### src/rtl/redmule_x_feeder.sv
// redmule_x_feeder
//  Upstream stage of the X buffer. X operand words arrive from the streamer on a
//  valid/ready stream and are queued in a small FIFO. Each FIFO word becomes one
//  x-buffer load. Loads are paced per tile: a tile is n_loads words, and after a
//  tile is loaded the feeder waits for the X buffer to drain before it starts the
//  next tile. A done pulse follows the last tile.
// Ports
//  clk_i, rst_ni         clock / async active-low reset
//  clear_i               synchronous clear, same effect as reset
//  start_i               job start pulse, latches n_loads_i / n_tiles_i (0 -> 1)
//  x_data_i/x_valid_i/x_ready_o   input stream
//  xbuf_full_i/xbuf_empty_i       X buffer status
//  x_load_o/x_data_o     x-buffer load strobe and data (FIFO head)
//  busy_o, done_o        job status
module redmule_x_feeder #(
  parameter int unsigned DW         = 288,
  parameter int unsigned FIFO_DEPTH = 4,
  parameter int unsigned CNT_W      = 16
) (
  input  logic             clk_i,
  input  logic             rst_ni,
  input  logic             clear_i,
  input  logic             start_i,
  input  logic [CNT_W-1:0] n_loads_i,
  input  logic [CNT_W-1:0] n_tiles_i,
  input  logic [DW-1:0]    x_data_i,
  input  logic             x_valid_i,
  output logic             x_ready_o,
  input  logic             xbuf_full_i,
  input  logic             xbuf_empty_i,
  output logic             x_load_o,
  output logic [DW-1:0]    x_data_o,
  output logic             busy_o,
  output logic             done_o
);

  localparam int unsigned PTR_W = (FIFO_DEPTH > 1) ? $clog2(FIFO_DEPTH) : 1;
  localparam int unsigned CW    = PTR_W + 1;

  typedef enum logic [1:0] {IDLE, FILL, WAIT, DONE} state_e;

  state_e state_q, state_d;

  logic [FIFO_DEPTH-1:0][DW-1:0] mem;
  logic [PTR_W-1:0]              rd_ptr_q, wr_ptr_q;
  logic [CW-1:0]                 cnt_q;

  logic [CNT_W-1:0] n_loads_q, n_tiles_q;
  logic [CNT_W-1:0] load_cnt_q, tile_cnt_q;

  logic push, pop, last_load, last_tile, flush, go;

  // Ready depends only on registered occupancy, so a pop never combinationally
  // reopens the stream; the slot frees up one cycle after the pop.
  assign x_ready_o = ((state_q == FILL) || (state_q == WAIT)) && (cnt_q < CW'(FIFO_DEPTH));
  assign x_load_o  = (state_q == FILL) && (cnt_q != '0) && !xbuf_full_i;
  assign x_data_o  = (cnt_q != '0) ? mem[rd_ptr_q] : '0;
  assign busy_o    = (state_q != IDLE);
  assign done_o    = (state_q == DONE);

  assign push      = x_valid_i && x_ready_o;
  assign pop       = x_load_o;
  assign last_load = x_load_o && (load_cnt_q == n_loads_q - CNT_W'(1));
  assign last_tile = (tile_cnt_q == n_tiles_q - CNT_W'(1));
  assign go        = (state_q == IDLE) && start_i;

  always_comb begin
    state_d = state_q;
    flush   = 1'b0;
    unique case (state_q)
      IDLE: if (start_i) state_d = FILL;
      FILL: if (last_load) state_d = WAIT;
      WAIT: if (xbuf_empty_i) state_d = last_tile ? DONE : FILL;
      DONE: begin
        // Words prefetched past the end of the job are dropped here.
        state_d = IDLE;
        flush   = 1'b1;
      end
      default: state_d = IDLE;
    endcase
  end

  always_ff @(posedge clk_i or negedge rst_ni) begin
    if (!rst_ni)      state_q <= IDLE;
    else if (clear_i) state_q <= IDLE;
    else              state_q <= state_d;
  end

  // FIFO pointers/occupancy; depth is a power of 2 so pointers wrap naturally.
  always_ff @(posedge clk_i or negedge rst_ni) begin
    if (!rst_ni) begin
      rd_ptr_q <= '0;
      wr_ptr_q <= '0;
      cnt_q    <= '0;
    end else if (clear_i || flush) begin
      rd_ptr_q <= '0;
      wr_ptr_q <= '0;
      cnt_q    <= '0;
    end else begin
      if (push) wr_ptr_q <= wr_ptr_q + PTR_W'(1);
      if (pop)  rd_ptr_q <= rd_ptr_q + PTR_W'(1);
      case ({push, pop})
        2'b10:   cnt_q <= cnt_q + CW'(1);
        2'b01:   cnt_q <= cnt_q - CW'(1);
        default: cnt_q <= cnt_q;
      endcase
    end
  end

  // Storage needs no reset: the head is masked to 0 while the FIFO is empty.
  always_ff @(posedge clk_i) begin
    if (push) mem[wr_ptr_q] <= x_data_i;
  end

  always_ff @(posedge clk_i or negedge rst_ni) begin
    if (!rst_ni) begin
      n_loads_q  <= '0;
      n_tiles_q  <= '0;
      load_cnt_q <= '0;
      tile_cnt_q <= '0;
    end else if (clear_i) begin
      n_loads_q  <= '0;
      n_tiles_q  <= '0;
      load_cnt_q <= '0;
      tile_cnt_q <= '0;
    end else if (go) begin
      n_loads_q  <= (n_loads_i == '0) ? CNT_W'(1) : n_loads_i;
      n_tiles_q  <= (n_tiles_i == '0) ? CNT_W'(1) : n_tiles_i;
      load_cnt_q <= '0;
      tile_cnt_q <= '0;
    end else begin
      if (x_load_o) load_cnt_q <= last_load ? '0 : load_cnt_q + CNT_W'(1);
      if ((state_q == WAIT) && xbuf_empty_i && !last_tile)
        tile_cnt_q <= tile_cnt_q + CNT_W'(1);
    end
  end

endmodule

### config.mk
export PLATFORM = asap7
export DESIGN_NAME = redmule_x_feeder
export DESIGN_NICKNAME = d
export VERILOG_FILES = /design/src/rtl/redmule_x_feeder.sv
export SDC_FILE = /design/constraint.sdc
export NUM_CORES = 1
export LEC_CHECK = 0
export BUFFER_PORTS_ARGS = -buffer_cell BUFx2_ASAP7_75t_R
export CAP_MARGIN = 0
export CORE_MARGIN = 1.2
export CORE_UTILIZATION = 25
export CORNER = BC
export DETAILED_ROUTE_END_ITERATION = 8
export PLACE_DENSITY_LB_ADDON = 0.15
export SYNTH_ARGS = -nofsm -noshare
export SYNTH_HDL_FRONTEND = slang
export SYNTH_SLANG_ARGS = --single-unit
export TNS_END_PERCENT = 5
### constraint.sdc
# times in ps, capacitances in fF
create_clock -name clk_i -period 605 [get_ports clk_i]
set_input_delay 121 -clock clk_i [delete_from_list [all_inputs] [get_ports clk_i]]
set_output_delay 121 -clock clk_i [all_outputs]
set_load 5 [all_outputs]
==> results of run 1 <==
sequential cells by signal (all words and copies together) (netlist names):
name,flops
cnt_q,3
load_cnt_q,16
mem,1152
n_loads_q,16
n_tiles_q,16
rd_ptr_q,2
state_q,2
tile_cnt_q,16
wr_ptr_q,2
critical path, stage by stage, from the launching register on:
cell and delay (ps):
DFFASRHQNx1 85, BUFx24 44, NAND2x1 43, OA211x2 26
OA21x2 17, BUFx2 20
cell usage in the layout, fill, tap and decap left out, types with 6 or more instances in the layout:
cell / count
DFFHQNx1: 1152
NAND2x1: 592
TIEHIx1: 73
BUFx3: 103
BUFx12: 11
OA21x2: 302
BUFx6f: 37
OA211x2: 589
BUFx16f: 9
AO22x1: 30
OR3x1: 24
AND2x2: 307
AND4x1: 15
BUFx24: 76
XNOR2x2: 33
DFFASRHQNx1: 73
OR4x1: 10
BUFx2: 623
AO21x1: 1178
XOR2x2: 17
BUFx4f: 13
OR5x1: 7
INVx1: 649
AND3x1: 30
AO21x2: 6
OAI21x1: 13
INVx3: 17
NOR2x1: 869
area by class of cell:
cell class / count / area [um2]
tie cells: 73 / 3.193
repair buffers: 759 / 59.89
clock inverters: 23 / 2.406
multi-input cells: 4055 / 384.4
inverters: 651 / 28.52
fillers: 14510 / 2327
well taps: 632 / 18.43
clock buffers: 113 / 40.14
flip-flops and latches: 1225 / 363.6
cells by family after synthesis:
family | count (synthesis)
adders and majority gates | 1
DFF | 1225
buffers and inverters | 1145
xor gates and xnor gates | 51
AOI/OAI and AO/OA | 2129
other | 1
and+or+nand+nor | 1874
layer usage:
layer | up-vias | global-route usage (%) | part of all wire (%)
M7 | - | 0 | 0
M6 | 0 | 0.04168 | 0.066
M5 | 8 | 1.823 | 3.7
M4 | 477 | 2.445 | 7.7
M3 | 2138 | 13.94 | 44
M2 | 30940 | 18.04 | 44
M1 | 21860 | - | -
through the flow:
| stage | std cells | instance area [um2] | total power [W] |
|---|---|---|---|
| floorplan | 6498 | 815.2 | 0.007877 |
| global placement | 7395 | 858.0 | 0.008460 |
| detailed placement | 7395 | 858.0 | 0.008460 |
| CTS | 7531 | 900.6 | 0.01165 |
| global route | 7531 | 900.6 | 0.01193 |
| finish | 7531 | 900.6 | 0.01155 |
power by group through the flow:
stage          Sequential, W  Clock (W)  Combinational, W
2_1_floorplan        0.00515          0           0.00273
3_3_place_gp         0.00520          0           0.00326
3_5_place_dp         0.00520          0           0.00326
4_1_cts              0.00510    0.00327           0.00328
5_1_grt              0.00514    0.00336           0.00343
6_report             0.00510    0.00320           0.00325
synthesized netlist by cell type, types with 2 or more instances:
master | instances | area, um2
OR4x1 | 10 | 1.021
BUFx3 | 5 | 0.4374
AND5x2 | 2 | 0.5832
NOR2x1 | 869 | 76.02
AOI21x1 | 2 | 0.2333
OR3x1 | 25 | 2.187
NAND2x1 | 592 | 51.79
OR2x2 | 5 | 0.4374
AND3x1 | 34 | 2.974
DFFASRHQNx1 | 73 | 27.67
NAND3x1 | 2 | 0.3208
AO21x1 | 1178 | 103.1
AO22x1 | 30 | 3.937
OA211x2 | 589 | 68.70
XNOR2x2 | 33 | 5.293
OR5x1 | 7 | 0.8165
AO221x1 | 2 | 0.2916
OA21x2 | 302 | 30.82
AND4x1 | 15 | 1.531
DFFHQNx1 | 1152 | 335.9
AOI211x1 | 2 | 0.3499
AO32x1 | 5 | 0.5832
AND2x2 | 307 | 26.86
OAI21x1 | 13 | 1.516
XOR2x2 | 17 | 2.726
BUFx2 | 488 | 35.58
AO21x2 | 6 | 0.6124
INVx1 | 650 | 28.43
AND5x1 | 4 | 0.4666
final timing paths:
check                                            to  slack, ps  cells after the start
max in group asynchronous  n_tiles_q[0]$_DFFE_PN0P_        472                      2
min                          state_q[1]$_DFFE_PN0P_         30                      2
min in group asynchronous    state_q[0]$_DFFE_PN0P_         38                      1
min reg2reg                      mem[864]$_DFFE_PP_         45                      2
max reg2reg                      mem[795]$_DFFE_PP_        236                      8
max                                   x_data_o[125]         61                      5
==> run summary, run 1 <==
Across all layers, the routed design uses 55.42k vias. Timing would allow up to 1.837 GHz. The total setup violations reported at the end of the flow came out at 0. The final standard cell utilization of the core came out at 27.91%. The final critical delay including setup and external delays came out at 544.3 ps.

The number of hold-slack violations in the final timing report came out at 0. The post-route worst hold slack is 30.31 ps. The cell area after synthesis came out at 812.0 um2.

A synthesized cell averages 0.1264 um2. Of the total synthesized cell area, the portion taken by AND, OR, NAND and NOR gates is 20.35%. The HPWL after detailed placement is 15.10 mm. For this design the static power due to leakage is 592.7 nW. The switching part of the total came out at 28.90%. The clock network accounts for 27.7% of the total power. The die extent in y came out at 59.39 um.

The worst setup path is captured at an output port. Setup repair after global routing left no endpoint under its margin. The number of diodes added for antenna fixing came out at 0. The number of remaining DRC errors came out at 0. The area enclosed by the die boundary came out at 3527 um2.

The fraction of layout instances using a drive strength above 1 is 31.38%. The portion of total power attributed to combinational logic came out at 28.1%. The worst-margin pin slew is 269.8 ps.

The final number of max-transition violations came out at 0. After synthesis the netlist holds a flip-flop and latch count of 1225. The largest fanout on the critical path is 103. Dividing the final minimum period by the clock period gives 89.97%. The detailed-routed wire length on M3 is 9.981 mm. After detailed routing, the average wire length per cell comes to 2.998 um. The clock arrives with 12.44 ps of skew.

Timing analysis after detailed placement gives a worst setup slack of 186.2 ps. The internal power of the cells totals 0.008210 W. The critical path start-end classification is flop to output port. TritonCTS built the clock tree. STA puts the critical path data arrival time at 423 ps. The vias per cell came out at 7.359.

The cell sitting at the root of the clock tree is a BUFx16f. The M2 wire length came out at 10.02 mm. The overall fraction of global-route tracks in use is 7.407%. The standard cell core area is 3227 um2. After Yosys synthesis, full adders, half adders and majority gates account for 0.02514% of the synthesized area. The critical path starts at rd_ptr_q[0]$_DFFE_PN0P_. The length of the first detailed-routing pass in iterations came out at 6. The power spent charging and discharging nets came out at 0.003338 W. The boundary pin count is 619. STA classifies the critical path startpoint as a flop. The post-CTS setup buffer count came out at 0. In this run, flip-flops and latches consume 44.1% of the power. In this run the deepest clock path goes through 4 buffers. The deepest level of the CTS H-tree came out at 3. The ratio of total power to cell area is 12820 nW/um2. The total length of routed M4 wires came out at 1.729 mm. The compound-gate portion of the synthesized area came out at 25.87%. The total length of routed wires came out at 22.58 mm.

The final critical-path setup slack is 60.66 ps. The required arrival time at the worst endpoint came out at 484 ps. The count of max-cap constraint violations came out at 0. After synthesis, the largest family of logic cells by area is compound AO/OA/AOI/OAI gates. The startpoint identified for the worst hold timing path is clear_i. The initial core utilization is 25.16%.

The TritonCTS buffer count is 77. VDD sags by at most 0.003366 V. The number of global-route vias before repair is 49.69k.

The first global-routing pass estimated 32.40 mm of wire. The global-route congestion overflow total came out at 0. The tree built by TritonCTS fans out to 1225 sinks.

The xor/xnor cell area share of the yosys netlist is 1.009%. The share of the Yosys chip area taken by registers is 44.78%. The worst register-to-register path begins at state_q[1]$_DFFE_PN0P_. The path class of the lowest-slack min-delay path is primary input to flop. In the synthesized netlist the dominant register cell turns out to be DFFHQNx1. The clock-pin slew on the worst setup and hold paths came out at 14 ps. The worst-case headroom to the max-slew limit is 15.69%. The final layout net count came out at 7170.

The number of antenna-violating nets in the routed design came out at 0. The post-cts resize count came out at 0. The final sum of negative setup slack is 0 ps. The count of buffers added on input and output ports is 618. The clock latency at the later pin of the worst-skew pair came out at 98 ps. The flow ran to the end, and the final reports show no timing, DRC or antenna violations. The number of buffers added to fix hold violations after cts came out at 0. The number of standard cells after synthesis is 6426.

The largest net degree at the start of global routing is 104. The number of standard-cell rows in the floorplan is 210. The congestion estimate from routability-driven global placement came to 0.5467. The number of library cell types mapped by synthesis is 36.

Counting flops with an async set or reset pin after synthesis yields a share of 5.959%. For this block, the initial DRC count from the detailed router was 1164. The overall die width came out at 59.39 um.

For this run, the number of Yosys warnings is 1. The area overhead of the layout relative to synthesis came out at 10.90%.
No activity file was read; power rests on OpenSTA's default activity.
==> inputs of run 2 (changes only) <==
--- a/config.mk
+++ b/config.mk
@@ -5,13 +5,14 @@
 export SDC_FILE = /design/constraint.sdc
 export NUM_CORES = 1
 export LEC_CHECK = 0
-export BUFFER_PORTS_ARGS = -buffer_cell BUFx2_ASAP7_75t_R
+export BUFFER_PORTS_ARGS = -buffer_cell BUFx4_ASAP7_75t_R
 export CAP_MARGIN = 0
 export CORE_MARGIN = 1.2
 export CORE_UTILIZATION = 25
 export CORNER = BC
 export DETAILED_ROUTE_END_ITERATION = 8
 export PLACE_DENSITY_LB_ADDON = 0.15
+export SLEW_MARGIN = 20
 export SYNTH_ARGS = -nofsm -noshare
 export SYNTH_HDL_FRONTEND = slang
 export SYNTH_SLANG_ARGS = --single-unit
==> constraint.sdc (replaced) <==
# times in ps, capacitances in fF
create_clock -name clk_i -period 500 [get_ports clk_i]
set_input_delay 100 -clock clk_i [delete_from_list [all_inputs] [get_ports clk_i]]
set_output_delay 100 -clock clk_i [all_outputs]
set_load 5 [all_outputs]
==> run summary, run 2 (same netlist as run 1, synthesis figures left out) <==
The final weighted congestion in routability-driven placement was 0.5442 (-0.46%). The final layout net count came to 7260 (+1.3%). The standard cell core area is 3227 um2 (unchanged). The number of filler instances in the final layout is 14.46k (-0.33%).

The number of antenna-violating nets in the routed design is 0 (unchanged). The area enclosed by the die boundary came to 3527 um2 (unchanged). The worst-case register-to-register setup slack came out at 149 ps (-88 ps). The register area came to 363.6 um2 (unchanged). The buffer depth of the longest clock path is 4 (unchanged). The worst-case headroom to the max-slew limit is 31.99% (+16 points). The final number of max-transition violations was 0 (unchanged). The worst setup path is captured at an output port. The final non-filler cell total came out at 7616 (+1.1%).

The post-CTS setup buffer count came to 0 (unchanged). The DRC violation total after the first TritonRoute iteration is 1122 (-3.6%). The TritonCTS clock tree is built. The portion of total power attributed to combinational logic is 29.2% (+1.1 points). The count of max-cap constraint violations is 0 (unchanged). The fraction of layout instances using a drive strength above 1 came out at 32.20% (+0.82 points). The die extent in y came to 59.39 um (unchanged). The HPWL after detailed placement came out at 15.14 mm (+0.23%). More flip-flops sit in one register than any other, and that register is mem. The wire length of the first global-routing pass came out at 32.15 mm (-0.78%). The final sum of negative setup slack is 0 ps (unchanged). The number of buffers inserted by port buffering came out at 618 (unchanged). The largest fanout on the critical path is 69 (-33%). The ratio of total power to cell area is 15180 nW/um2 (+18%). The min-delay analysis places its worst path in the category primary input to asynchronous set/reset pin.

The post-route worst hold slack is 17.84 ps (-12.47 ps). The total length of routed M4 wires was 1.740 mm (+0.64%). The worst setup path is of the flop to output port kind. The number of flip-flops under the largest register name was 1152 (unchanged).

The length of the first detailed-routing pass in iterations is 4 (-2). The worst clock skew on the final layout is 10.90 ps (-1.543 ps). The total setup violations reported at the end of the flow came out at 0 (unchanged). The final standard cell utilization of the core was 28.74% (+0.83 points).

The switching part of the total is 28.61% (-0.29 points). The number of remaining DRC errors came out at 0 (unchanged). The boundary pin count is 619 (unchanged).

The count of placed standard cells including taps came out at 7446 (+0.69%). The root buffer cell chosen for the clock tree is BUFx16f. The number of global-route vias before repair is 49.62k (-0.14%). The overall via count from detail_route came out at 55.38k (-0.076%).

The data arrival at the endpoint of the critical path came out at 395 ps (-29 ps). The required arrival time at the worst endpoint came out at 400 ps (-84 ps). In the layout the commonest cells are AO21x1 (1178), DFFHQNx1 (1152), NOR2x1 (869). The part of the power in registers came out at 43.8% (-0.3 points). The area of the multi-input gates is 384.4 um2 (unchanged). The global-route congestion overflow total came out at 0 (unchanged). The total length of routed wires came out at 22.45 mm (-0.58%). The routed design could run at a clock period as short as 494.7 ps. From synthesis to final layout, the design area changed by 14.19%. The power spent charging and discharging nets is 0.004027 W (+21%).

The deepest level of the CTS H-tree is 3 (unchanged). The number of diodes added for antenna fixing came out at 0 (unchanged). The M2 wire length came out at 9.713 mm (-3.1%). The number of sinks driven by the clock tree came out at 1225 (unchanged).

The achievable clock frequency came out at 2.021 GHz. The initial core utilization came to 25.16% (unchanged). In the finished design, the share of the clock period the worst path needs comes to 98.95%. The worst-margin pin slew came out at 217.6 ps (-52.15 ps). The overall die width is 59.39 um (unchanged).

The overall fraction of global-route tracks in use is 7.368% (-0.039 points). The leakage power total was 622.5 nW (+5.0%). The detailed-routed wire length on M3 was 10.15 mm (+1.7%). The number of standard-cell rows in the floorplan is 210 (unchanged). The largest net degree at the start of global routing is 81 (-22%). Setup repair after global routing could not meet its margin everywhere. Leaving out fill and tap cells, the most frequent cell in the layout is AO21x1. The routed length per placed instance is 2.947 um (-1.7%).

The maximum vdd drop came out at 0.004201 V (+25%). The flow ran to the end, and the final reports show no timing, DRC or antenna violations. The total internal power was 0.01005 W (+22%).

The number of hold-slack violations in the final timing report is 0 (unchanged). The vias per cell came to 7.272 (-1.2%). The clock-pin slew on the worst setup and hold paths is 13 ps (about the same). The clock share of power is 27.0% (-0.7 points). The clock latency at the later pin of the worst-skew pair is 96 ps (-2 ps).

The worst setup path is launched from a flop. The TritonCTS buffer count came to 77 (unchanged).
[run 2: cell type report]
cell class,count,share of cell area [%]
clock buffer,110,4.196
timing repair buffer,849,9.379
inverter,651,3.075
multi-input combinational,4055,41.45
tie,73,0.3443
tap,632,1.987
sequential,1225,39.21
clock inverter,21,0.3553
[run 2: metal layers]
| layer | vias to the layer above | global-route usage (%) | share of wire [%] |
|---|---|---|---|
| M1 | 22030 | - | - |
| M2 | 30880 | 17.55 | 43 |
| M3 | 2006 | 14.18 | 45 |
| M4 | 462 | 2.470 | 7.8 |
| M5 | 0 | 1.822 | 3.7 |
| M6 | 0 | 0 | 0 |
| M7 | - | 0 | 0 |
[run 2: critical path: stages, from the launching register on]
cell and delay, ps:
DFFASRHQNx1 50, BUFx6f 33, BUFx12f 34, OA211x2 62, OA21x2 20, BUFx4 22
[run 2: metrics by stage]
stage / total power [W] / area, um2 / setup WS, ps
after floorplan: 0.009532 / 815.2 / 185.6
after global placement: 0.01040 / 882.1 / 122.8
after detailed placement: 0.01041 / 882.1 / 126.7
after CTS: 0.01420 / 927.2 / 8.682
after global routing: 0.01454 / 927.3 / -0.3392
final: 0.01408 / 927.3 / 5.265
[run 2: worst paths after layout]
kind / start / end / cells past startpoint
setup / recovery: rd_ptr_q[1]$_DFFE_PN0P_ / x_data_o[207] / 5
hold / removal: rst_ni / state_q[0]$_DFFE_PN0P_ / 1
setup reg to reg: n_loads_q[2]$_DFFE_PN0P_ / load_cnt_q[10]$_DFFE_PN0P_ / 9
hold reg to reg: mem[937]$_DFFE_PP_ / mem[937]$_DFFE_PP_ / 2
max in group asynchronous: rst_ni / cnt_q[1]$_DFFE_PN0P_ / 1
min in group clk_i: x_data_i[261] / mem[261]$_DFFE_PP_ / 2
[run 2: power groups by stage]
stage	registers, W	clock network (W)	logic [W]
after CTS	0.00618	0.00388	0.00414
after detailed placement	0.00629	0	0.00411
after floorplan	0.00623	0	0.00330
after global routing	0.00622	0.00399	0.00432
after global placement	0.00629	0	0.00411
final	0.00617	0.00381	0.00410
[run 2: what timing repair did]
action,CTS,global route
endpoints found under the hold margin,65,0
setup endpoints to repair,0,32
hold buffers,39,0
resized for setup,0,2
==> inputs of run 3 (changes only) <==
--- a/config.mk
+++ b/config.mk
@@ -7,6 +7,7 @@
 export LEC_CHECK = 0
 export BUFFER_PORTS_ARGS = -buffer_cell BUFx4_ASAP7_75t_R
 export CAP_MARGIN = 0
+export CORE_ASPECT_RATIO = 0.7
 export CORE_MARGIN = 1.2
 export CORE_UTILIZATION = 25
 export CORNER = BC
==> run summary, run 3 (same netlist as run 1, synthesis figures left out) <==
The HPWL after detailed placement came out at 15.15 mm (about the same). The number of hold-slack violations in the final timing report came to 0 (unchanged). After global routing, the most crowded layer is M2. The number of global-route vias before repair is 49.29k (-0.68%).

The overall fraction of global-route tracks in use came to 7.414% (+0.046 points). The final layout net count came out at 7186 (-1.0%). The total internal power came to 0.009941 W (-1.1%). The total length of routed wires is 22.72 mm (+1.2%). The leakage power total came out at 614.7 nW (-1.2%). The vias per cell is 7.465 (+2.7%). The worst clock skew on the final layout was 7.857 ps (-3.043 ps). The TritonCTS buffer count is 69 (-10%). The area overhead of the layout relative to synthesis came out at 13.03%. The number of remaining DRC errors is 0 (unchanged). The largest net degree at the start of global routing came out at 74 (-8.6%). The library cells used most frequently in the layout, excluding fill and tap cells, are AO21x1 (1178), DFFHQNx1 (1152), NOR2x1 (869). The total setup violations reported at the end of the flow came to 0 (unchanged).

The total length of routed M4 wires came out at 1.591 mm (-8.6%). The final number of max-transition violations is 0 (unchanged). mem holds more flip-flops than any other register. The number of standard-cell rows in the floorplan came out at 176 (-16%). The count of placed standard cells including taps is 7316 (-1.7%). The number of filler instances in the final layout is 14.32k (-1.0%). The routed length per placed instance came to 3.051 um (+3.5%). The number of buffers inserted by port buffering is 618 (unchanged). The count of cells along the worst register-to-register path came out at 9 (unchanged). The clock-pin slew on the worst setup and hold paths came out at 16 ps (+3 ps). The die extent in y came to 50.08 um (-16%). The post-CTS setup buffer count came to 0 (unchanged). The largest fanout on the critical path came to 67 (-2.9%).

The ratio of total power to cell area is 15260 nW/um2 (+0.50%). The maximum vdd drop came out at 0.004040 V (-3.8%). The element type at the critical path start is a flop. The number of diodes added for antenna fixing came out at 0 (unchanged). The power spent charging and discharging nets is 0.004061 W (+0.83%).

The worst-case headroom to the max-slew limit is 33.75% (+1.8 points). The overall via count from detail_route is 55.58k (+0.35%). The worst hold path was traced through 2 stages.

The boundary pin count was 619 (unchanged). The achievable clock frequency was 2.120 GHz (+4.9%). The fraction of layout instances using a drive strength above 1 is 31.54% (-0.66 points). The number of sinks driven by the clock tree is 1225 (unchanged). The number of flip-flops under the largest register name came out at 1152 (unchanged). The data arrival at the endpoint of the critical path was 372 ps (-23 ps). The number of antenna-violating nets in the routed design is 0 (unchanged).

The global-route congestion overflow total is 0 (unchanged). The TritonCTS clock tree is built. The part of the power in registers came to 44.0% (+0.2 points). The detailed-routed wire length on M3 is 9.477 mm (-6.7%). The M4 usage in global routing came to 2.319% (-0.15 points). The post-cts resize count came to 0 (unchanged).

The M2 wire length is 10.29 mm (+6.0%). The worst-margin pin slew came out at 212.0 ps (-5.655 ps). The min-delay analysis places its worst path in the category primary input to flop. The final sum of negative setup slack came out at 0 ps (unchanged). The deepest level of the CTS H-tree was 3 (unchanged). The area enclosed by the die boundary came out at 3532 um2 (+0.12%). The kind of capture point of the worst setup path is an output port.

Walking the worst path, the cells encountered are BUFx6f > BUFx6f > NAND2x1 > OA211x2 > OA21x2 > BUFx4. The portion of total power attributed to combinational logic was 29.2% (about the same). The largest individual stage delay along the critical path comes from the cell DFFASRHQNx1. The flow ran to the end, and the final reports show no timing, DRC or antenna violations. The length of the first detailed-routing pass in iterations came to 4 (unchanged). The DRC violation total after the first TritonRoute iteration is 1104 (-1.6%). The initial core utilization is 25.12% (-0.048 points).

The clock latency at the later pin of the worst-skew pair came to 82 ps (-14 ps). The global-route track usage on M3 came out at 13.16% (-1.0 points). Setup repair after global routing could not meet its margin everywhere. The overall die width was 70.52 um (+19%). The final critical delay including setup and external delays came out at 471.6 ps (-23.09 ps). The switching part of the total came out at 29.00% (+0.39 points). The clock share of power came out at 26.8% (-0.2 points). The number of buffers added to fix hold violations after cts is 0 (-100%). The wire length of the first global-routing pass was 32.17 mm (about the same). The final weighted congestion in routability-driven placement is 0.5378 (-1.2%). The required arrival time at the worst endpoint is 400 ps (about the same).

The cell occurring most often along the worst timing path is BUFx6f. The buffer depth of the longest clock path came out at 3 (-1). In this run the clock root is driven by a BUFx16f. Leaving out fill and tap cells, the most frequent cell in the layout is AO21x1.

The delay contributed by the slowest stage of the critical path was 76 ps (+14 ps). The count of max-cap constraint violations came out at 0 (unchanged). The standard cell core area is 3233 um2 (+0.19%).

The final non-filler cell total came out at 7445 (-2.2%). The portion of the clock cycle consumed by the worst path in the final layout was 94.33% (-4.6 points). The M2 demand-to-capacity share in global routing came to 18.40% (+0.84 points). The critical path start-end classification is flop to output port.
## run 3: cell count changes in the layout (fill, tap and decap cells not counted), moves of 2 or more
cell and change:
BUFx3 -15, BUFx2 -36, CKINVDCx12 +2, BUFx16f -8
BUFx24 +3, BUFx6f -12, BUFx12 -5, CKINVDCx16 +2
## run 3: worst paths after layout
| check | start | to | slack [ps] |
|---|---|---|---|
| setup / recovery | rd_ptr_q[0]$_DFFE_PN0P_ | x_data_o[255] | 28 |
| hold / removal | clear_i | state_q[1]$_DFFE_PN0P_ | 30 |
| setup reg to reg | state_q[1]$_DFFE_PN0P_ | mem[696]$_DFFE_PP_ | 138 |
| hold reg to reg | mem[891]$_DFFE_PP_ | mem[891]$_DFFE_PP_ | 45 |
| max in group asynchronous | rst_ni | rd_ptr_q[1]$_DFFE_PN0P_ | 398 |
| min in group asynchronous | rst_ni | load_cnt_q[15]$_DFFE_PN0P_ | 33 |
## run 3: final cells by class
type	count	area [um2]	share of cell area (%)
clock buffers	103	36.97	4.028
inverters	651	28.52	3.107
tie cells	73	3.193	0.3479
repair buffers	782	80.63	8.784
flip-flops and latches	1225	363.6	39.61
well taps	530	15.45	1.684
clock inverters	25	4.986	0.5433
multi-input cells	4056	384.5	41.89
## run 3: worst max-delay path, delay by kind of cell (launching register included)
| kind | cells | cell delay (ps) |
|---|---|---|
| flip-flops | 1 | 76 |
| buffers and inverters | 3 | 73 |
| AO/OA/AOI/OAI | 2 | 42 |
| AND/OR/NAND/NOR | 1 | 33 |
## run 3: layer usage
metal	share of wire (%)	vias up
M7	0	-
M4	7.0	610
M3	42	2121
M6	0	0
M5	6.0	2
M2	45	30950
M1	-	21890
## run 3: through the flow
step / area, um2 / util (%) / hold WS (ps) / setup WS [ps] / total power, W
floorplan: 815.2 / - / 43.36 / 185.6 / 0.009532
CTS: 917.6 / 28.38 / 0.2359 / 8.623 / 0.01412
finish: 917.9 / 28.39 / 30.01 / 28.35 / 0.01400
detailed placement: 875.6 / 27.08 / 44.15 / 117.9 / 0.01040
global placement: 875.6 / 27.08 / 44.19 / 119.0 / 0.01040
global route: 917.9 / 28.39 / 10.78 / -4.902 / 0.01447
## run 3: power groups by stage
stage               logic (W)  clock network [W]  registers, W
finish                0.00409            0.00375       0.00616
global route          0.00431            0.00393       0.00622
CTS                   0.00413            0.00382       0.00617
detailed placement    0.00411                  0       0.00629
global placement      0.00410                  0       0.00630
floorplan             0.00330                  0       0.00623
